The PDK used here is ASAP7 with modified .lib files: the timing, capacitance and power values were changed, while the .lef, .gds and wire RC files are unchanged. All results below are for the modified .lib, and differ from what the original PDK gives.

### src/rtl/serial_subtractor_pkg.sv
// Shared definitions for the bit-serial subtractor.
//   state_t       : FSM state encoding (IDLE / RUN / DONE)
//   DEFAULT_WIDTH : default operand/result width
package serial_subtractor_pkg;

  typedef enum logic [1:0] {
    S_IDLE = 2'd0,
    S_RUN  = 2'd1,
    S_DONE = 2'd2
  } state_t;

  localparam int DEFAULT_WIDTH = 8;

endpackage

### src/rtl/serial_subtractor_if.sv
// Request/result bundle of the bit-serial subtractor.
//   start, a, b, b_in        : request side (driven by the master)
//   busy, done, diff, b_out,
//   ovf                      : status/result side (driven by the slave)
// Handshake: a request is accepted on a rising edge where start=1 and the
// subtractor is in IDLE or DONE; busy is high while bits are processed;
// done is a single-cycle strobe and diff/b_out/ovf stay valid from the done
// cycle until the next accepted start. There is no back-pressure.
interface serial_subtractor_if #(
  parameter int WIDTH = 8
);
  logic             start;
  logic [WIDTH-1:0] a;
  logic [WIDTH-1:0] b;
  logic             b_in;
  logic             busy;
  logic             done;
  logic [WIDTH-1:0] diff;
  logic             b_out;
  logic             ovf;

  modport master (
    output start, a, b, b_in,
    input  busy, done, diff, b_out, ovf
  );

  modport slave (
    input  start, a, b, b_in,
    output busy, done, diff, b_out, ovf
  );
endinterface

### src/rtl/serial_subtractor_fs_cell.sv
// Combinational 1-bit full subtractor: d = x - y - bin, bout = borrow out.
//   x, y : operand bits
//   bin  : borrow in
//   d    : difference bit
//   bout : borrow out
module fs_cell (
  input  logic x,
  input  logic y,
  input  logic bin,
  output logic d,
  output logic bout
);
  assign d    = x ^ y ^ bin;
  assign bout = (~x & y) | (~(x ^ y) & bin);
endmodule

### src/rtl/serial_subtractor.sv
// Bit-serial WIDTH-bit subtractor: diff = a - b - b_in, one bit per clock,
// LSB first, through a single fs_cell with a registered borrow.
//   clk     : clock, rising edge
//   rst     : asynchronous active-high reset
//   bus     : serial_subtractor_if slave (start/a/b/b_in in,
//             busy/done/diff/b_out/ovf out)
//   o_state : current FSM state (debug visibility)
module serial_subtractor
  import serial_subtractor_pkg::*;
#(
  parameter int WIDTH = DEFAULT_WIDTH
) (
  input  logic                  clk,
  input  logic                  rst,
  serial_subtractor_if.slave    bus,
  output state_t                o_state
);

  localparam int CNT_W = $clog2(WIDTH);
  localparam logic [CNT_W-1:0] LAST_BIT = CNT_W'(WIDTH - 1);

  state_t           r_state;
  state_t           w_next;
  logic             w_accept;
  logic             w_last;

  logic [WIDTH-1:0] r_a_sr;
  logic [WIDTH-1:0] r_b_sr;
  logic [WIDTH-1:0] r_diff;
  logic             r_borrow;
  logic [CNT_W-1:0] r_count;
  // Operand MSBs are kept aside because the shift registers have lost them
  // by the time the overflow flag is computed on the last bit.
  logic             r_a_msb;
  logic             r_b_msb;
  logic             r_b_out;
  logic             r_ovf;

  logic             w_cell_d;
  logic             w_cell_bout;

  fs_cell u_cell (
    .x    (r_a_sr[0]),
    .y    (r_b_sr[0]),
    .bin  (r_borrow),
    .d    (w_cell_d),
    .bout (w_cell_bout)
  );

  assign w_last = (r_state == S_RUN) && (r_count == LAST_BIT);

  // FSM state register
  always_ff @(posedge clk or posedge rst) begin
    if (rst) begin
      r_state <= S_IDLE;
    end else begin
      r_state <= w_next;
    end
  end

  // FSM next state; start is only looked at in IDLE and DONE
  always_comb begin
    w_next   = r_state;
    w_accept = 1'b0;
    unique case (r_state)
      S_IDLE: begin
        if (bus.start) begin
          w_accept = 1'b1;
          w_next   = S_RUN;
        end
      end
      S_RUN: begin
        if (w_last) begin
          w_next = S_DONE;
        end
      end
      S_DONE: begin
        if (bus.start) begin
          w_accept = 1'b1;
          w_next   = S_RUN;
        end else begin
          w_next = S_IDLE;
        end
      end
      default: begin
        w_next = S_IDLE;
      end
    endcase
  end

  // Datapath: operand load on accept, one bit per edge while running
  always_ff @(posedge clk or posedge rst) begin
    if (rst) begin
      r_a_sr   <= '0;
      r_b_sr   <= '0;
      r_diff   <= '0;
      r_borrow <= 1'b0;
      r_count  <= '0;
      r_a_msb  <= 1'b0;
      r_b_msb  <= 1'b0;
      r_b_out  <= 1'b0;
      r_ovf    <= 1'b0;
    end else if (w_accept) begin
      r_a_sr   <= bus.a;
      r_b_sr   <= bus.b;
      r_borrow <= bus.b_in;
      r_count  <= '0;
      r_a_msb  <= bus.a[WIDTH-1];
      r_b_msb  <= bus.b[WIDTH-1];
    end else if (r_state == S_RUN) begin
      // Difference bits enter at the MSB; after WIDTH shifts bit 0 is at LSB.
      r_diff   <= {w_cell_d, r_diff[WIDTH-1:1]};
      r_borrow <= w_cell_bout;
      r_a_sr   <= r_a_sr >> 1;
      r_b_sr   <= r_b_sr >> 1;
      if (w_last) begin
        // Counter is left at WIDTH-1 so it never wraps.
        r_b_out <= w_cell_bout;
        // w_cell_d is the new diff MSB being shifted in on this edge.
        r_ovf   <= (r_a_msb ^ r_b_msb) & (w_cell_d ^ r_a_msb);
      end else begin
        r_count <= r_count + 1'b1;
      end
    end
  end

  assign bus.busy  = (r_state == S_RUN);
  assign bus.done  = (r_state == S_DONE);
  assign bus.diff  = r_diff;
  assign bus.b_out = r_b_out;
  assign bus.ovf   = r_ovf;
  assign o_state   = r_state;

endmodule

### src/flat_wrapper.sv
// flat-port wrapper written by rule: the top's interface ports become plain ports
module serial_subtractor_flat import serial_subtractor_pkg::*;
#(
  parameter int WIDTH = DEFAULT_WIDTH
)
  (clk, rst, o_state, bus_start, bus_a, bus_b, bus_b_in, bus_busy, bus_done, bus_diff, bus_b_out, bus_ovf);
  serial_subtractor_if #(.WIDTH(WIDTH)) bus_i ();
  input  logic clk;
  input  logic rst;
  output state_t o_state;
  input wire logic [$bits(bus_i.start)-1:0] bus_start;
  input wire logic [$bits(bus_i.a)-1:0] bus_a;
  input wire logic [$bits(bus_i.b)-1:0] bus_b;
  input wire logic [$bits(bus_i.b_in)-1:0] bus_b_in;
  output wire logic [$bits(bus_i.busy)-1:0] bus_busy;
  output wire logic [$bits(bus_i.done)-1:0] bus_done;
  output wire logic [$bits(bus_i.diff)-1:0] bus_diff;
  output wire logic [$bits(bus_i.b_out)-1:0] bus_b_out;
  output wire logic [$bits(bus_i.ovf)-1:0] bus_ovf;
  assign bus_i.start = bus_start;
  assign bus_i.a = bus_a;
  assign bus_i.b = bus_b;
  assign bus_i.b_in = bus_b_in;
  assign bus_busy = bus_i.busy;
  assign bus_done = bus_i.done;
  assign bus_diff = bus_i.diff;
  assign bus_b_out = bus_i.b_out;
  assign bus_ovf = bus_i.ovf;
  serial_subtractor #(.WIDTH(WIDTH)) u_core (.clk(clk), .rst(rst), .bus(bus_i), .o_state(o_state));
endmodule
### config.mk
export PLATFORM = asap7
export DESIGN_NAME = serial_subtractor_flat
export DESIGN_NICKNAME = d
export VERILOG_FILES = /design/src/rtl/serial_subtractor_pkg.sv /design/src/rtl/serial_subtractor_if.sv /design/src/rtl/serial_subtractor_fs_cell.sv /design/src/rtl/serial_subtractor.sv /design/src/flat_wrapper.sv
export SDC_FILE = /design/constraint.sdc
export NUM_CORES = 1
export LEC_CHECK = 0
export BUFFER_PORTS_ARGS = -buffer_cell BUFx4_ASAP7_75t_R
export CORE_MARGIN = 1.5
export CORE_UTILIZATION = 54
export CORNER = WC
export DETAILED_ROUTE_END_ITERATION = 7
export PLACE_DENSITY = 0.78
export SLEW_MARGIN = 20
export SYNTH_ARGS = -nofsm -noshare
export SYNTH_HDL_FRONTEND = slang
export SYNTH_SLANG_ARGS = --single-unit
export WC_NLDM_LIB_FILES = /design/modified/asap7sc7p5t_AO_RVT_SS_nldm_211120.lib /design/modified/asap7sc7p5t_INVBUF_RVT_SS_nldm_220122.lib /design/modified/asap7sc7p5t_OA_RVT_SS_nldm_211120.lib /design/modified/asap7sc7p5t_SIMPLE_RVT_SS_nldm_211120.lib /design/modified/asap7sc7p5t_SEQ_RVT_SS_nldm_220123.lib
### constraint.sdc
# times in ps, capacitances in fF
create_clock -name clk -period 290 [get_ports clk]
set_input_delay 58 -clock clk [delete_from_list [all_inputs] [get_ports clk]]
set_output_delay 58 -clock clk [all_outputs]
set_load 2 [all_outputs]
### asap7_excerpts/config.mk
# Some lines of asap7/config.mk
# A value set with ?= is a default, which the design's own settings replace.
export DONT_USE_CELLS          = *x1p*_ASAP7* *xp*_ASAP7*
export DONT_USE_CELLS          += SDF* ICG*
export IO_PLACER_H             ?= M4
export IO_PLACER_V             ?= M5
export PLACE_DENSITY ?= 0.60
export MIN_ROUTING_LAYER       ?= M2
export MIN_CLK_ROUTING_LAYER   ?= M4
export MAX_ROUTING_LAYER       ?= M7
### asap7_excerpts/tech.lef
# Some lines of asap7/lef/asap7_tech_1x_201209.lef
LAYER M2
  TYPE ROUTING ;
  DIRECTION HORIZONTAL ;
  WIDTH 0.018 ;
  PITCH 0.045 0.036 ;
END M2
LAYER M3
  TYPE ROUTING ;
  DIRECTION VERTICAL ;
  PITCH 0.036 ;
  WIDTH 0.018 ;
END M3
LAYER M4
  TYPE ROUTING ;
  DIRECTION HORIZONTAL ;
  PITCH 0.048 ;
  WIDTH 0.024 ;
END M4
LAYER M5
  TYPE ROUTING ;
  DIRECTION VERTICAL ;
  PITCH 0.048 ;
  WIDTH 0.024 ;
END M5
LAYER M6
  TYPE ROUTING ;
  DIRECTION HORIZONTAL ;
  PITCH 0.064 ;
  WIDTH 0.032 ;
END M6
LAYER M7
  TYPE ROUTING ;
  DIRECTION VERTICAL ;
  PITCH 0.064 ;
  WIDTH 0.032 ;
  TYPE ROUTING ;
  DIRECTION VERTICAL ;
END M7
# Some lines of asap7/lef/asap7sc7p5t_28_R_1x_220121a.lef
SITE asap7sc7p5t
  CLASS CORE ;
  SIZE 0.054 BY 0.270 ;
END asap7sc7p5t
### asap7_excerpts/setRC.tcl
# Some lines of asap7/setRC.tcl
# kohm/um and fF/um, for estimates until the routed wires are extracted.
set_layer_rc -layer M2 -resistance 4.62311E-02 -capacitance 1.84542E-01
set_layer_rc -layer M3 -resistance 3.63251E-02 -capacitance 1.53955E-01
set_layer_rc -layer M4 -resistance 2.03083E-02 -capacitance 1.89434E-01
set_layer_rc -layer M5 -resistance 1.93005E-02 -capacitance 1.71593E-01
set_layer_rc -layer M6 -resistance 1.18619E-02 -capacitance 1.76146E-01
set_layer_rc -layer M7 -resistance 1.25311E-02 -capacitance 1.47030E-01
set_wire_rc -signal -resistance 3.23151E-02 -capacitance 1.73323E-01
set_wire_rc -clock -resistance 5.13971E-02 -capacitance 1.44549E-01
### asap7_excerpts/modified/cells.lib
/* Modified .lib (not the original ASAP7 values) */
/* An excerpt, not the whole library; the values are the modified ones that the flow read. Cells:
   for some kinds of gate, the type with the most total area after synthesis of the first run. It
   also covers part of the worst setup path after layout of the first run. Delay tables are given
   for some arcs of that path, cut to the rows and columns near its slews and loads. The other
   tables are samples, cut to their first index points. All files have the units and conditions of
   the first. Everything else is left out. */
/* /design/modified/asap7sc7p5t_AO_RVT_SS_nldm_211120.lib (modified) */
library (asap7sc7p5t_AO_RVT_SS_nldm_211120) {
  delay_model : table_lookup;
  capacitive_load_unit (1,ff);
  leakage_power_unit : "1pW";
  time_unit : "1ps";
  voltage_unit : "1V";
  nom_voltage : 0.63;
  lu_table_template (delay_template_7x7_x1) {
    variable_1 : input_net_transition;
    variable_2 : total_output_net_capacitance;
  }
  power_lut_template (power_template_7x7_x1) {
    variable_1 : input_transition_time;
    variable_2 : total_output_net_capacitance;
  }
  cell (AO31x2_ASAP7_75t_R) {
    area : 0.23328;
    leakage_power () {
      value : 1617.1;
    }
    pin (Y) {
      direction : output;
      function : "(A1 * A2 * A3) + (B)";
      max_capacitance : 92.16;
      timing () {
        related_pin : "A1";
        timing_sense : positive_unate;
        timing_type : combinational;
        cell_rise (delay_template_7x7_x1) {
          index_1 ("5, 10");
          index_2 ("1.44, 2.88");
          values ( \
            "25.9717, 31.0067", \
            "27.1083, 32.1401" \
          );
        }
      }
      internal_power () {
        related_pin : "B";
        when : "(!A1 * !A2 * !A3)";
        rise_power (power_template_7x7_x1) {
          index_1 ("5, 10");
          index_2 ("1.44, 2.88, 5.76");
          values ( \
            "0.191398, 0.20101, 0.21048", \
            "0.182587, 0.192534, 0.201504" \
          );
        }
      }
    }
    pin (A1) {
      direction : input;
      capacitance : 1.08634;
    }
    pin (A2) {
      direction : input;
      capacitance : 1.00934;
    }
    pin (A3) {
      direction : input;
      capacitance : 0.999455;
    }
    pin (B) {
      direction : input;
      capacitance : 0.910773;
    }
  }
}
/* /design/modified/asap7sc7p5t_INVBUF_RVT_SS_nldm_220122.lib (modified) */
library (asap7sc7p5t_INVBUF_RVT_SS_nldm_211120) {
  lu_table_template (delay_template_7x7_x1) {
    variable_1 : input_net_transition;
    variable_2 : total_output_net_capacitance;
  }
  power_lut_template (power_template_7x7_x1) {
    variable_1 : input_transition_time;
    variable_2 : total_output_net_capacitance;
  }
  cell (BUFx3_ASAP7_75t_R) {
    area : 0.08748;
    leakage_power () {
      value : 1584.16;
    }
    pin (Y) {
      direction : output;
      function : "A";
      max_capacitance : 92.16;
    }
    pin (A) {
      direction : input;
      capacitance : 0.511305;
    }
  }
  cell (BUFx6f_ASAP7_75t_R) {
    area : 0.1458;
    pin (Y) {
      direction : output;
      function : "A";
      max_capacitance : 184.32;
      timing () {
        related_pin : "A";
        timing_sense : positive_unate;
        timing_type : combinational;
        cell_fall (delay_template_7x7_x1) {
          index_1 ("10, 20");
          index_2 ("5.76, 11.52, 23.04");
          values ( \
            "27.4974, 32.8577, 42.4623", \
            "30.9048, 36.3246, 45.92" \
          );
        }
      }
    }
    pin (A) {
      direction : input;
      capacitance : 0.973739;
    }
  }
  cell (INVx1_ASAP7_75t_R) {
    area : 0.04374;
    leakage_power () {
      value : 268.72;
    }
    pin (Y) {
      direction : output;
      function : "!A";
      max_capacitance : 46.08;
      internal_power () {
        related_pin : "A";
        rise_power (power_template_7x7_x1) {
          index_1 ("5, 10, 20");
          index_2 ("0.72, 1.44, 2.88");
          values ( \
            "0.128477, 0.13046, 0.13187", \
            "0.124804, 0.127631, 0.129293", \
            "0.120596, 0.122551, 0.124633" \
          );
        }
      }
    }
    pin (A) {
      direction : input;
      capacitance : 0.746608;
    }
  }
  cell (INVx4_ASAP7_75t_R) {
    area : 0.08748;
    pin (Y) {
      direction : output;
      function : "!A";
      max_capacitance : 184.32;
      timing () {
        related_pin : "A";
        timing_sense : negative_unate;
        timing_type : combinational;
        cell_rise (delay_template_7x7_x1) {
          index_1 ("40, 80");
          index_2 ("2.88, 5.76");
          values ( \
            "13.4501, 18.2409", \
            "17.7452, 24.4688" \
          );
        }
      }
    }
    pin (A) {
      direction : input;
      capacitance : 2.80051;
    }
  }
}
/* /design/modified/asap7sc7p5t_OA_RVT_SS_nldm_211120.lib (modified) */
library (asap7sc7p5t_OA_RVT_SS_nldm_211120) {
  lu_table_template (delay_template_7x7_x1) {
    variable_1 : input_net_transition;
    variable_2 : total_output_net_capacitance;
  }
  cell (OA21x2_ASAP7_75t_R) {
    area : 0.10206;
    leakage_power () {
      value : 1397.58;
    }
    pin (Y) {
      direction : output;
      function : "(A1 * B) + (A2 * B)";
      max_capacitance : 92.16;
      timing () {
        related_pin : "A1";
        timing_sense : positive_unate;
        timing_type : combinational;
        cell_rise (delay_template_7x7_x1) {
          index_1 ("5, 10");
          index_2 ("1.44, 2.88, 5.76");
          values ( \
            "16.6085, 19.7997, 25.3696", \
            "17.4506, 20.6462, 26.218" \
          );
        }
      }
    }
    pin (A1) {
      direction : input;
      capacitance : 0.461705;
    }
    pin (A2) {
      direction : input;
      capacitance : 0.488632;
    }
    pin (B) {
      direction : input;
      capacitance : 0.478447;
    }
  }
}
/* /design/modified/asap7sc7p5t_SIMPLE_RVT_SS_nldm_211120.lib (modified) */
library (asap7sc7p5t_SIMPLE_RVT_SS_nldm_211120) {
  lu_table_template (delay_template_7x7_x1) {
    variable_1 : input_net_transition;
    variable_2 : total_output_net_capacitance;
  }
  cell (AND3x1_ASAP7_75t_R) {
    area : 0.08748;
    leakage_power () {
      value : 738.822;
    }
    pin (Y) {
      direction : output;
      function : "(A * B * C)";
      max_capacitance : 46.08;
      timing () {
        related_pin : "A";
        timing_sense : positive_unate;
        timing_type : combinational;
        cell_rise (delay_template_7x7_x1) {
          index_1 ("5, 10, 20");
          index_2 ("0.72, 1.44");
          values ( \
            "22.3305, 26.3927", \
            "23.1734, 27.2117", \
            "25.1055, 29.1557" \
          );
        }
      }
    }
    pin (A) {
      direction : input;
      capacitance : 0.696808;
    }
    pin (B) {
      direction : input;
      capacitance : 0.649139;
    }
    pin (C) {
      direction : input;
      capacitance : 0.648136;
    }
  }
  cell (FAx1_ASAP7_75t_R) {
    area : 0.20412;
    leakage_power () {
      value : 1350.81;
    }
    pin (CON) {
      direction : output;
      function : "(!A * !B) + (!A * !CI) + (!B * !CI)";
      max_capacitance : 46.08;
      timing () {
        related_pin : "A";
        timing_sense : negative_unate;
        timing_type : combinational;
        cell_rise (delay_template_7x7_x1) {
          index_1 ("5, 10, 20");
          index_2 ("0.72, 1.44");
          values ( \
            "17.1242, 22.6024", \
            "18.1245, 23.6195", \
            "19.8914, 25.4059" \
          );
        }
      }
    }
    pin (SN) {
      direction : output;
      function : "(A * B * !CI) + (A * !B * CI) + (!A * B * CI) + (!A * !B * !CI)";
      max_capacitance : 46.08;
    }
    pin (A) {
      direction : input;
      capacitance : 1.81593;
    }
    pin (B) {
      direction : input;
      capacitance : 1.98695;
    }
    pin (CI) {
      direction : input;
      capacitance : 1.50779;
    }
  }
  cell (NAND2x1_ASAP7_75t_R) {
    area : 0.08748;
    leakage_power () {
      value : 836.318;
    }
    pin (Y) {
      direction : output;
      function : "(!A) + (!B)";
      max_capacitance : 46.08;
      timing () {
        related_pin : "A";
        timing_sense : negative_unate;
        timing_type : combinational;
        cell_rise (delay_template_7x7_x1) {
          index_1 ("5, 10");
          index_2 ("0.72, 1.44, 2.88");
          values ( \
            "8.30291, 10.9357, 16.0902", \
            "9.21492, 11.8703, 17.0462" \
          );
        }
      }
    }
    pin (A) {
      direction : input;
      capacitance : 0.943397;
    }
    pin (B) {
      direction : input;
      capacitance : 0.942933;
    }
  }
  cell (NOR3x1_ASAP7_75t_R) {
    area : 0.16038;
    leakage_power () {
      value : 1282.82;
    }
    pin (Y) {
      direction : output;
      function : "(!A * !B * !C)";
      max_capacitance : 46.08;
      timing () {
        related_pin : "A";
        timing_sense : negative_unate;
        timing_type : combinational;
        cell_rise (delay_template_7x7_x1) {
          index_1 ("5, 10, 20");
          index_2 ("0.72, 1.44, 2.88");
          values ( \
            "9.31052, 12.5368, 18.8103", \
            "10.0245, 13.2858, 19.5933", \
            "11.7669, 14.9377, 21.3151" \
          );
        }
      }
    }
    pin (A) {
      direction : input;
      capacitance : 1.12535;
    }
    pin (B) {
      direction : input;
      capacitance : 1.09086;
    }
    pin (C) {
      direction : input;
      capacitance : 1.0498;
    }
  }
  cell (OR3x1_ASAP7_75t_R) {
    area : 0.08748;
    leakage_power () {
      value : 829.201;
    }
    pin (Y) {
      direction : output;
      function : "(A) + (B) + (C)";
      max_capacitance : 46.08;
    }
    pin (A) {
      direction : input;
      capacitance : 0.664507;
    }
    pin (B) {
      direction : input;
      capacitance : 0.618193;
    }
    pin (C) {
      direction : input;
      capacitance : 0.618823;
    }
  }
  cell (OR5x2_ASAP7_75t_R) {
    area : 0.13122;
    pin (Y) {
      direction : output;
      function : "(A) + (B) + (C) + (D) + (E)";
      max_capacitance : 92.16;
      timing () {
        related_pin : "B";
        timing_sense : positive_unate;
        timing_type : combinational;
        cell_fall (delay_template_7x7_x1) {
          index_1 ("10, 20, 40");
          index_2 ("1.44, 2.88, 5.76");
          values ( \
            "69.0628, 76.0713, 86.9176", \
            "70.6332, 77.626, 88.4613", \
            "73.7731, 80.7836, 91.6081" \
          );
        }
      }
    }
    pin (A) {
      direction : input;
      capacitance : 0.583677;
    }
    pin (B) {
      direction : input;
      capacitance : 0.522808;
    }
    pin (C) {
      direction : input;
      capacitance : 0.520809;
    }
    pin (D) {
      direction : input;
      capacitance : 0.523646;
    }
    pin (E) {
      direction : input;
      capacitance : 0.56933;
    }
  }
  cell (TIEHIx1_ASAP7_75t_R) {
    area : 0.04374;
    leakage_power () {
      value : 0.643256;
    }
    pin (H) {
      direction : output;
      function : "1";
    }
  }
}
/* /design/modified/asap7sc7p5t_SEQ_RVT_SS_nldm_220123.lib (modified) */
library (asap7sc7p5t_SEQ_RVT_SS_nldm_220123) {
  lu_table_template (delay_template_7x7) {
    variable_1 : input_net_transition;
    variable_2 : total_output_net_capacitance;
  }
  power_lut_template (passive_power_template_7x1) {
    variable_1 : input_transition_time;
  }
  cell (DFFASRHQNx1_ASAP7_75t_R) {
    area : 0.37908;
    leakage_power () {
      value : 2722.99;
    }
    pin (QN) {
      direction : output;
      function : "IQN";
      max_capacitance : 46.08;
      timing () {
        related_pin : "CLK";
        timing_sense : non_unate;
        timing_type : rising_edge;
        cell_fall (delay_template_7x7) {
          index_1 ("40, 80, 160");
          index_2 ("2.88, 5.76");
          values ( \
            "63.9909, 75.2829", \
            "70.07, 81.3736", \
            "78.683, 89.9883" \
          );
        }
      }
    }
    pin (CLK) {
      direction : input;
      capacitance : 0.47304;
      internal_power () {
        when : "(!D * !RESETN * !SETN * !QN)";
        rise_power (passive_power_template_7x1) {
          index_1 ("5, 10");
          values ( \
            "0.352365, 0.349755" \
          );
        }
      }
    }
    pin (D) {
      direction : input;
      capacitance : 0.575314;
    }
    pin (RESETN) {
      direction : input;
      capacitance : 0.767387;
    }
    pin (SETN) {
      direction : input;
      capacitance : 1.11879;
    }
    ff (IQN,IQNN) {
      clear : "!SETN";
      clocked_on : "CLK";
      next_state : "!D";
      preset : "!RESETN";
    }
  }
}
(results with the modified .lib)
# [Use of the excerpt's cells after synthesis of the first run]
[synth_cells_by_type] lib_cell="DFFASRHQNx1" count=34 total_area_um2=12.889
[synth_cells_by_type] lib_cell="AO31x2" count=8 total_area_um2=1.866
[synth_cells_by_type] lib_cell="INVx1" count=35 total_area_um2=1.531
[synth_cells_by_type] lib_cell="AND3x1" count=17 total_area_um2=1.487
[synth_cells_by_type] lib_cell="OR3x1" count=15 total_area_um2=1.312
[synth_cells_by_type] lib_cell="OA21x2" count=11 total_area_um2=1.123
[synth_cells_by_type] lib_cell="BUFx3" count=6 total_area_um2=0.525
[synth_cells_by_type] lib_cell="NOR3x1" count=2 total_area_um2=0.321
[synth_cells_by_type] lib_cell="NAND2x1" count=3 total_area_um2=0.262
[synth_cells_by_type] lib_cell="FAx1" count=1 total_area_um2=0.204
[synth_cells_by_type] lib_cell="BUFx6f" count=1 total_area_um2=0.146
[synth_cells_by_type] lib_cell="OR5x2" count=1 total_area_um2=0.131
[synth_cells_by_type] lib_cell="INVx4" count=1 total_area_um2=0.087
[synth_cells_by_type] lib_cell="TIEHIx1" count=1 total_area_um2=0.044
[synth_cells_by_type] lib_cell="types not in the excerpt (13)" count=37 total_area_um2=4.199
[synth_cells_by_type] lib_cell="all cells" count=173 total_area_um2=26.127

# [Slew, load and delay along the final worst setup path of the first run]
# Loads are pin plus wire capacitance. Wire resistance can move a delay away from a plain table lookup.
[layout_path_start] kind="reg2reg" launch_clock_arrival_ps=72.4
[layout_path_arcs] lib_cell="DFFASRHQNx1" arc="CLK->QN" edge_in_out="rise->fall" wire_delay_in_ps=0.0 input_slew_ps=48.2 fanout=4 output_load_fF=4.68 cell_delay_ps=72.2
[layout_path_arcs] lib_cell="BUFx3" arc="A->Y" edge_in_out="fall->fall" wire_delay_in_ps=0.2 input_slew_ps=44.5 fanout=1 output_load_fF=1.07 cell_delay_ps=35.9
[layout_path_arcs] lib_cell="BUFx6f" arc="A->Y" edge_in_out="fall->fall" wire_delay_in_ps=0.1 input_slew_ps=11.7 fanout=12 output_load_fF=9.20 cell_delay_ps=30.9
[layout_path_arcs] lib_cell="OR5x2" arc="B->Y" edge_in_out="fall->fall" wire_delay_in_ps=1.1 input_slew_ps=23.1 fanout=3 output_load_fF=4.69 cell_delay_ps=84.7
[layout_path_arcs] lib_cell="INVx4" arc="A->Y" edge_in_out="fall->rise" wire_delay_in_ps=0.3 input_slew_ps=45.4 fanout=4 output_load_fF=3.16 cell_delay_ps=14.4
[layout_path_arcs] lib_cell="OR3x2" arc="A->Y" edge_in_out="rise->rise" wire_delay_in_ps=0.2 input_slew_ps=17.1 fanout=1 output_load_fF=0.69 cell_delay_ps=20.3
[layout_path_end] arrival_ps=332.8 required_time_ps=344.8 setup_slack_ps=12.1

(results with the modified .lib)
==> results.sh, run 1 <==
export IMPL_antenna_cells=0
export IMPL_synth_flop_cell="DFFASRHQNx1"
export IMPL_leakagePower_nw=188
export IMPL_routed_via_density=6.40
export IMPL_p_sw_uw=237
export IMPL_vias=1927
export IMPL_peakVddDrop_mv=5.35
export IMPL_cpLargestDelayFamily="simple AND/OR/NAND/NOR gates"
export IMPL_post_synth_num_cell_types=27
export IMPL_yosysMostFrequentCell="INVx1"
export IMPL_cp_num_buf_inv=3
export IMPL_postSynth_asyncResetShare=1.00
export IMPL_finalCritPeriodShare=0.958
export IMPL_grt_pass1_wl_um=851
export IMPL_design_area_um2=33.9
export IMPL_synth_area_leaders="DFFASRHQNx1 (49%), AO31x2 (7.1%), INVx1 (5.9%)"
export IMPL_synthTopCellsByCount="INVx1 (35), DFFASRHQNx1 (34), AND3x1 (17)"
export IMPL_finClkSkew_ps=6.90
export IMPL_sw_frac_of_total=0.279
export IMPL_startpoint="u_core.o_state[0]$_DFFE_PP0P_"
export IMPL_root_buffer="BUFx2"
export IMPL_synthesis_area_um2=26.1
export IMPL_slowest_stage="OR5x2"
export IMPL_criticalPathCategory="flop to flop"
export IMPL_min_delay_start="bus_a[7]"
export IMPL_drt_total_wl_um=520
export IMPL_dieWidth_um=9.96
export IMPL_hold_viol=0
export IMPL_htree_levels=2
export IMPL_die_area_um2=99.1
export IMPL_grt_pass1_vias=1769
export IMPL_avgSynthCellArea_um2=0.151
export IMPL_ios=34
export IMPL_cts_buffers_inserted=5
export IMPL_crit_chain="BUFx3 > BUFx6f > OR5x2 > INVx4 > OR3x2"
export IMPL_final_setup_tns_ps=0
export IMPL_end_kind="flop"
export IMPL_detailed_place_hpwl_um=366
export IMPL_power_frac_comb=0.520
export IMPL_die_h_um=9.96
export IMPL_area_delta_synth_final_pct=29.6
export IMPL_drc=0
export IMPL_overflow=0
export IMPL_min_path_type="input port to flop"
export IMPL_worst_r2r_setup_slack_ps=12
export IMPL_intPower_uw=611
export IMPL_dr_first_iter_drc_count=48
export IMPL_clock_sinks=34
export IMPL_nets=271
export IMPL_rows=25
export IMPL_yosysTopAreaCell="DFFASRHQNx1"
export IMPL_drive_above_1_share=0.355
export IMPL_clock_latency_ps=73
export IMPL_power_density_mw_per_mm2=25000
export IMPL_port_buffers=33
export IMPL_power_frac_clock=0.079
export IMPL_wl_per_cell_um=1.73
export IMPL_critPathMaxStageDelay_ps=85
export IMPL_run_status="complete, no violations"
export IMPL_postRouteAntennaNets=0
export IMPL_required_ps=345
export IMPL_crit_arrival_ps=333
export IMPL_drv_slew=0
export IMPL_start_util=0.560
export IMPL_max_freq_mhz=3600
export IMPL_slew_headroom=0.717
export IMPL_synth_seq_cells=34
export IMPL_drv_cap=0
export IMPL_seqPwrFrac=0.401
export IMPL_placed_area_um2=32.2
export IMPL_cts_max_path_buffers=2
export IMPL_reg2reg_from="u_core.o_state[0]$_DFFE_PP0P_"
export IMPL_synth_seq_area_share=0.493
export IMPL_cp_max_fo=12
export IMPL_cts_tree="built"
export IMPL_ctsHoldBuffers=0
export IMPL_min_period_ps=278
export IMPL_worst_slew_pin_slew_ps=90.6
export IMPL_rsz0062_at_grt="false"
export IMPL_fin_hold_ws_ps=19.7
export IMPL_syn_inst=173
export IMPL_setup_violations=0
export IMPL_grt_max_degree=35
export IMPL_gr_usage_all_layers=0.0675
export IMPL_cp_start_kind="flop"
export IMPL_yosysTopAreaCellShare=0.493
export IMPL_yosysWarningCount=1
export IMPL_cts_clk_slew_worst_paths_ps=48
export IMPL_first_pass_iters=3
export IMPL_routabilityCongestion=0.514
export IMPL_fp_coreArea_um2=46.7
-- final cells by class --
cell class	instances	area [um2]
inverters	36	1.63
well taps	50	1.46
multi-input cells	88	10.4
flip-flops and latches	34	12.9
tie cells	34	1.49
clock inverters	1	0.0583
clock buffers	7	0.612
repair buffers	51	5.37
fillers	241	12.8
-- placed cells by master (no fill, tap or decap), types with 2 or more instances in the layout --
master and count:
BUFx4 33, AO21x1 7, OA31x2 2, OR3x2 2
DFFASRHQNx1 34, OA21x2 11, NOR3x1 2, AO221x1 8
AND3x1 17, NAND2x1 3, AO31x2 8, BUFx2 5
AOI21x1 2, AO32x1 3, BUFx6f 5, OR3x1 15
BUFx3 13, TIEHIx1 34, INVx2 2, INVx1 34
-- what timing repair did --
action | CTS | global route
endpoints found under the setup margin | 3 | 4
cloned | 1 | 0
endpoints found under the hold margin | 0 | 0
pin swaps | 0 | 1
setup buffers | 6 | 1
resized for setup | 5 | 3
-- worst paths after layout --
path / end / cells past startpoint
hold reg to reg: u_core.bus.b_out$_DFFE_PP0P_ / 1
setup / recovery: u_core.r_count[1]$_DFFE_PP0P_ / 5
hold / removal: u_core.r_a_msb$_DFFE_PP0P_ / 2
min in group asynchronous: u_core.r_b_sr[6]$_DFFE_PP0P_ / 3
setup reg to reg: u_core.r_count[1]$_DFFE_PP0P_ / 5
max in group asynchronous: u_core.bus.ovf$_DFFE_PP0P_ / 3
-- metal layers --
layer	global-route usage	wire (um)	up-vias
M1	-	-	703
M2	0.156	182	1040
M3	0.122	242	158
M4	0.0275	72	26
M5	0.0260	23	0
M6	0	0	0
M7	0	0	-
-- stage by stage --
stage	cells	total power, mW	setup slack [ps]	utilization
final	301	0.848	12.1	0.726
after global routing	301	0.871	1.06	0.726
after CTS	300	0.843	6.04	0.722
after detailed placement	285	0.758	50.6	0.690
after global placement	285	0.754	52.3	0.690
after floorplan	206	0.692	56.2	-
-- logic make-up after synthesis --
logic type / after synthesis / synth area share
AO/OA/AOI/OAI: 42 / 0.226
adder cells (fa/ha/maj): 1 / 0.00781
buffers and inverters: 50 / 0.110
flip-flops: 34 / 0.493
other: 1 / 0.00167
AND/OR/NAND/NOR: 45 / 0.161
-- worst reg2reg max path: cells and delay by family, from the launching register on --
family	cells	stage delay, ps
flip-flops	1	72
AND/OR/NAND/NOR	2	106
buffers and inverters	3	82
-- sequential cells by signal, summed over array words and instances, names as in the netlist --
signal / flops
u_core.bus.b_out: 1
u_core.r_borrow: 1
u_core.o_state: 2
u_core.r_b_msb: 1
u_core.bus.ovf: 1
u_core.r_a_sr: 8
u_core.r_a_msb: 1
u_core.r_b_sr: 8
u_core.r_count: 3
u_core.bus.diff: 8
-- power groups by stage --
stage	Sequential [mW]	Clock, mW	Combinational, mW
after global routing	0.342	0.0720	0.457
after CTS	0.339	0.0677	0.436
after global placement	0.344	0	0.410
after floorplan	0.339	0	0.352
after detailed placement	0.344	0	0.414
final	0.340	0.0674	0.440
Note: power is estimated with default switching activity, not from simulation.
==> run 2: changes to the inputs <==
--- a/config.mk
+++ b/config.mk
@@ -5,12 +5,13 @@
 export SDC_FILE = /design/constraint.sdc
 export NUM_CORES = 1
 export LEC_CHECK = 0
+export ABC_AREA = 1
 export BUFFER_PORTS_ARGS = -buffer_cell BUFx4_ASAP7_75t_R
 export CORE_MARGIN = 1.5
 export CORE_UTILIZATION = 54
 export CORNER = WC
 export DETAILED_ROUTE_END_ITERATION = 7
-export PLACE_DENSITY = 0.78
+export PLACE_DENSITY = 0.79
 export SLEW_MARGIN = 20
 export SYNTH_ARGS = -nofsm -noshare
 export SYNTH_HDL_FRONTEND = slang
(results with the modified .lib)
==> results.sh, run 2 <==
export IMPL_vias=1582
export IMPL_end_kind="output port"
export IMPL_root_buffer="BUFx2"
export IMPL_wl_m2_um=157
export IMPL_drv_cap=0
export IMPL_postCtsSetupRepairBufs=0
export IMPL_cp_start_kind="flop"
export IMPL_fp_coreArea_um2=43.4
export IMPL_worst_r2r_setup_slack_ps=56
export IMPL_cts_resized=0
export IMPL_final_common_cell="INVx1"
export IMPL_wl_m3_um=215
export IMPL_peakVddDrop_mv=4.52
export IMPL_synth_seq_cells=34
export IMPL_start_util=0.568
export IMPL_yosysTopAreaCell="DFFASRHQNx1"
export IMPL_syn_inst=162
export IMPL_finalCritPeriodShare=0.942
export IMPL_drt_total_wl_um=420
export IMPL_worst_slew_pin_slew_ps=175
export IMPL_hold_viol=0
export IMPL_dp_slack_ps=53.3
export IMPL_power_density_mw_per_mm2=23900
export IMPL_max_freq_mhz=3660
export IMPL_synthTopCellsByCount="INVx1 (35), DFFASRHQNx1 (34), OAI21x1 (29)"
export IMPL_clock_latency_ps=73
export IMPL_slew_headroom=0.453
export IMPL_holdPathEnd="u_core.r_b_sr[1]$_DFFE_PP0P_"
export IMPL_wl_m4_um=27
export IMPL_synth_flop_cell="DFFASRHQNx1"
export IMPL_yosysWarningCount=1
export IMPL_intPower_uw=522
export IMPL_first_pass_iters=4
export IMPL_clock_sinks=34
export IMPL_power_frac_clock=0.102
export IMPL_area_delta_synth_final_pct=27.8
export IMPL_holdPathStages=3
export IMPL_port_buffers=33
export IMPL_ios=34
export IMPL_grt_max_degree=35
export IMPL_htree_levels=2
export IMPL_seqPwrFrac=0.450
export IMPL_power_total_uw=754
export IMPL_layout_common_cells="INVx1 (35), DFFASRHQNx1 (34), TIEHIx1 (34)"
export IMPL_min_delay_start="bus_b[1]"
export IMPL_die_h_um=9.75
export IMPL_synth_area_leaders="DFFASRHQNx1 (52%), OAI21x1 (14%), NAND2x1 (8.9%)"
export IMPL_power_frac_comb=0.448
export IMPL_yosysTopAreaCellShare=0.523
export IMPL_cp_max_fo=4
export IMPL_rsz0062_at_grt="false"
export IMPL_p_sw_uw=232
export IMPL_dr_first_iter_drc_count=69
export IMPL_cts_buffers_inserted=5
export IMPL_drc=0
export IMPL_drive_above_1_share=0.275
export IMPL_min_path_type="input port to flop"
export IMPL_required_ps=232
export IMPL_min_period_ps=273
export IMPL_reg2regPathDepth=4
export IMPL_final_setup_tns_ps=0
export IMPL_cts_clk_slew_worst_paths_ps=51
export IMPL_wl_per_cell_um=1.49
export IMPL_routed_via_density=5.63
export IMPL_grt_pass1_vias=1584
export IMPL_postRouteAntennaNets=0
export IMPL_overflow=0
export IMPL_synth_seq_area_share=0.523
export IMPL_run_status="complete, no violations"
export IMPL_dieWidth_um=9.75
export IMPL_post_synth_num_cell_types=17
export IMPL_reg2reg_from="u_core.o_state[0]$_DFFE_PP0P_"
export IMPL_fin_ws_ps=16.7
export IMPL_fin_hold_ws_ps=14.1
export IMPL_routabilityCongestion=0.497
export IMPL_criticalPathCategory="flop to output port"
export IMPL_leakagePower_nw=169
export IMPL_sw_frac_of_total=0.308
export IMPL_die_area_um2=95.1
export IMPL_antenna_cells=0
export IMPL_detailed_place_hpwl_um=326
export IMPL_postSynth_asyncResetShare=1.00
export IMPL_ctsHoldBuffers=0
export IMPL_yosysMostFrequentCell="INVx1"
export IMPL_synthesis_area_um2=24.6
export IMPL_nets=253
export IMPL_cts_max_path_buffers=2
export IMPL_rows=24
export IMPL_drv_slew=0
export IMPL_setup_violations=0
export IMPL_avgSynthCellArea_um2=0.152
export IMPL_crit_arrival_ps=215
export IMPL_gr_usage_all_layers=0.0574
export IMPL_finClkSkew_ps=8.31
export IMPL_cts_tree="built"
export IMPL_grt_pass1_wl_um=713
export IMPL_r2r_end="u_core.r_a_sr[6]$_DFFE_PP0P_"
run 2: worst max-delay path by stage:
stage,endpoint,startpoint,cells past startpoint
3_3_place_gp,u_core.r_count[1]$_DFFE_PP0P_,bus_start,7
4_1_cts,bus_busy,u_core.o_state[0]$_DFFE_PP0P_,2
6_report,bus_busy,u_core.o_state[0]$_DFFE_PP0P_,2
3_5_place_dp,u_core.r_count[1]$_DFFE_PP0P_,bus_start,7
2_1_floorplan,u_core.r_a_sr[0]$_DFFE_PP0P_,u_core.o_state[0]$_DFFE_PP0P_,4
5_1_grt,bus_busy,u_core.o_state[0]$_DFFE_PP0P_,2
run 2: power by group through the flow:
stage	sequential [mW]	combinational, mW	clock, mW
3_5_place_dp	0.345	0.340	0
5_1_grt	0.343	0.356	0.0809
6_report	0.339	0.338	0.0768
4_1_cts	0.339	0.342	0.0774
3_3_place_gp	0.344	0.334	0
2_1_floorplan	0.340	0.285	0
run 2: worst max-delay path, stage by stage (launching register included):
cell and delay (ps):
DFFASRHQNx1 74, NOR2x1 24, BUFx4 44
run 2: per-stage QoR:
stage          cell area, um2   util  cells
2_1_floorplan            26.1      -    195
3_3_place_gp             30.7  0.707    273
3_5_place_dp             30.7  0.707    273
4_1_cts                  31.5  0.725    281
5_1_grt                  31.5  0.725    281
6_report                 31.5  0.725    281
run 2: cell type report:
class	count	area, um2
tie cells	34	1.49
flip-flops and latches	34	12.9
inverters	37	1.66
well taps	48	1.40
multi-input cells	84	9.43
clock buffers	8	0.802
repair buffers	36	3.81
fillers	234	11.9
run 2: kinds of logic (layout without fill, tap and decap cells):
logic type,Yosys count,in the layout,share of synthesized area
flops,34,34,0.523
fa+ha+maj,1,1,0.00828
simple gates,31,31,0.115
buf+inv,43,81,0.0923
other cells,1,34,0.00178
compound gates,52,52,0.259
run 2: routing by layer:
layer  global-route usage  vias up  share of wire
M1                      -      613              -
M2                  0.119      869           0.37
M3                  0.113       74           0.51
M4                 0.0197       26          0.064
M5                 0.0291        0          0.048
M6                      0        0              0
M7                      0        -              0
==> run 3: changes to the inputs <==
--- a/config.mk
+++ b/config.mk
@@ -11,7 +11,7 @@
 export CORE_UTILIZATION = 54
 export CORNER = WC
 export DETAILED_ROUTE_END_ITERATION = 7
-export PLACE_DENSITY = 0.79
+export PLACE_DENSITY = 0.89
 export SLEW_MARGIN = 20
 export SYNTH_ARGS = -nofsm -noshare
 export SYNTH_HDL_FRONTEND = slang
(results with the modified .lib)
==> results.sh, run 3 (same netlist as run 2, synthesis figures left out) <==
export IMPL_gr_usage_all_layers=0.0565
export IMPL_ctsHoldBuffers=0
export IMPL_htree_levels=2
export IMPL_overflow=0
export IMPL_clock_latency_ps=69
export IMPL_min_path_type="input port to flop"
export IMPL_ios=34
export IMPL_fin_hold_ws_ps=19.2
export IMPL_postCtsSetupRepairBufs=0
export IMPL_routed_via_density=5.60
export IMPL_cts_max_path_buffers=2
export IMPL_power_total_uw=736
export IMPL_dieWidth_um=9.75
export IMPL_placed_area_um2=30.6
export IMPL_design_area_um2=31.2
export IMPL_cts_tree="built"
export IMPL_finalCritPeriodShare=0.931
export IMPL_first_pass_iters=2
export IMPL_die_area_um2=95.1
export IMPL_routabilityCongestion=0.490
export IMPL_vias=1568
export IMPL_required_ps=232
export IMPL_drv_slew=0
export IMPL_fill_cells=222
export IMPL_fp_coreArea_um2=43.4
export IMPL_min_period_ps=270
export IMPL_cts_buffers_inserted=5
export IMPL_rows=24
export IMPL_final_setup_tns_ps=0
export IMPL_finClkSkew_ps=6.96
export IMPL_multi_input_area_um2=9.43
export IMPL_detailed_place_hpwl_um=322
export IMPL_drt_total_wl_um=403
export IMPL_grt_pass1_vias=1476
export IMPL_cts_resized=0
export IMPL_start_util=0.568
export IMPL_dr_first_iter_drc_count=11
export IMPL_drive_above_1_share=0.272
export IMPL_cp_max_fo=4
export IMPL_setup_violations=0
export IMPL_crit_arrival_ps=212
export IMPL_port_buffers=33
export IMPL_hold_viol=0
export IMPL_cp_start_kind="flop"
export IMPL_power_density_mw_per_mm2=23600
export IMPL_leakagePower_nw=165
export IMPL_die_h_um=9.75
export IMPL_clock_sinks=34
export IMPL_seqCellArea_um2=12.9
export IMPL_final_core_utilization=0.719
export IMPL_end_kind="output port"
export IMPL_layout_common_cells="INVx1 (35), BUFx4 (35), DFFASRHQNx1 (34), TIEHIx1 (34), OAI21x1 (29)"
export IMPL_nets=253
export IMPL_slew_headroom=0.455
export IMPL_postRouteAntennaNets=0
export IMPL_run_status="complete, no violations"
export IMPL_antenna_cells=0
export IMPL_criticalPathCategory="flop to output port"
export IMPL_grt_pass1_wl_um=711
export IMPL_area_delta_synth_final_pct=26.6
export IMPL_worst_slew_pin_slew_ps=174
export IMPL_root_buffer="BUFx2"
export IMPL_max_freq_mhz=3700
export IMPL_drv_cap=0
export IMPL_cts_clk_slew_worst_paths_ps=45
export IMPL_grt_max_degree=28
export IMPL_rsz0062_at_grt="false"
export IMPL_wl_per_cell_um=1.44
export IMPL_drc=0
export IMPL_peakVddDrop_mv=5.18
-- run 3: cell types whose count changed in the layout (fill, tap and decap cells not counted) --
cell	delta
BUFx6f	-4
BUFx4	+2
BUFx3	+1
-- run 3: area by class of cell --
cell class,count,share of cell area
Inverter,37,0.0533
Tie cell,34,0.0477
Multi-Input combinational cell,84,0.302
Timing Repair Buffer,36,0.120
Tap cell,48,0.0449
Clock buffer,7,0.0182
Sequential cell,34,0.413
-- run 3: metal layers --
metal	vias to the layer above	routed length [um]	track usage
M1	612	-	-
M2	859	151	0.129
M3	75	196	0.106
M4	22	39	0.0243
M5	0	15	0.0165
M6	0	0	0
M7	-	0	0
-- run 3: final timing paths --
check | start | to | slack (ps) | depth (start not counted)
max | u_core.o_state[0]$_DFFE_PP0P_ | bus_busy | 20 | 2
max reg2reg | u_core.o_state[0]$_DFFE_PP0P_ | u_core.r_a_sr[2]$_DFFE_PP0P_ | 59 | 4
min reg2reg | u_core.r_b_sr[6]$_DFFE_PP0P_ | u_core.r_b_sr[6]$_DFFE_PP0P_ | 42 | 1
max in group asynchronous | rst | u_core.o_state[0]$_DFFE_PP0P_ | 169 | 3
min | bus_b[1] | u_core.r_b_sr[1]$_DFFE_PP0P_ | 19 | 3
min in group asynchronous | rst | u_core.bus.diff[3]$_DFFE_PP0P_ | 29 | 2
-- run 3: stage by stage --
stage	std cells	setup slack, ps
final	280	19.9
after global routing	280	8.01
after CTS	280	16.3
after detailed placement	273	56.1
after global placement	273	57.8
after floorplan	195	98.1
-- run 3: power by group --
| group | switching (mW) | internal (mW) | leakage [nW] | total (mW) |
|---|---|---|---|---|
| Combinational | 0.154 | 0.183 | 106 | 0.337 |
| Sequential | 0.0411 | 0.299 | 55.3 | 0.340 |
| Clock | 0.0326 | 0.0268 | 4.49 | 0.0594 |
| Total | 0.228 | 0.508 | 165 | 0.736 |
-- run 3: critical path, cell delays in order, from the launching register on --
cell and delay, ps:
DFFASRHQNx1 74, NOR2x1 25, BUFx4 44
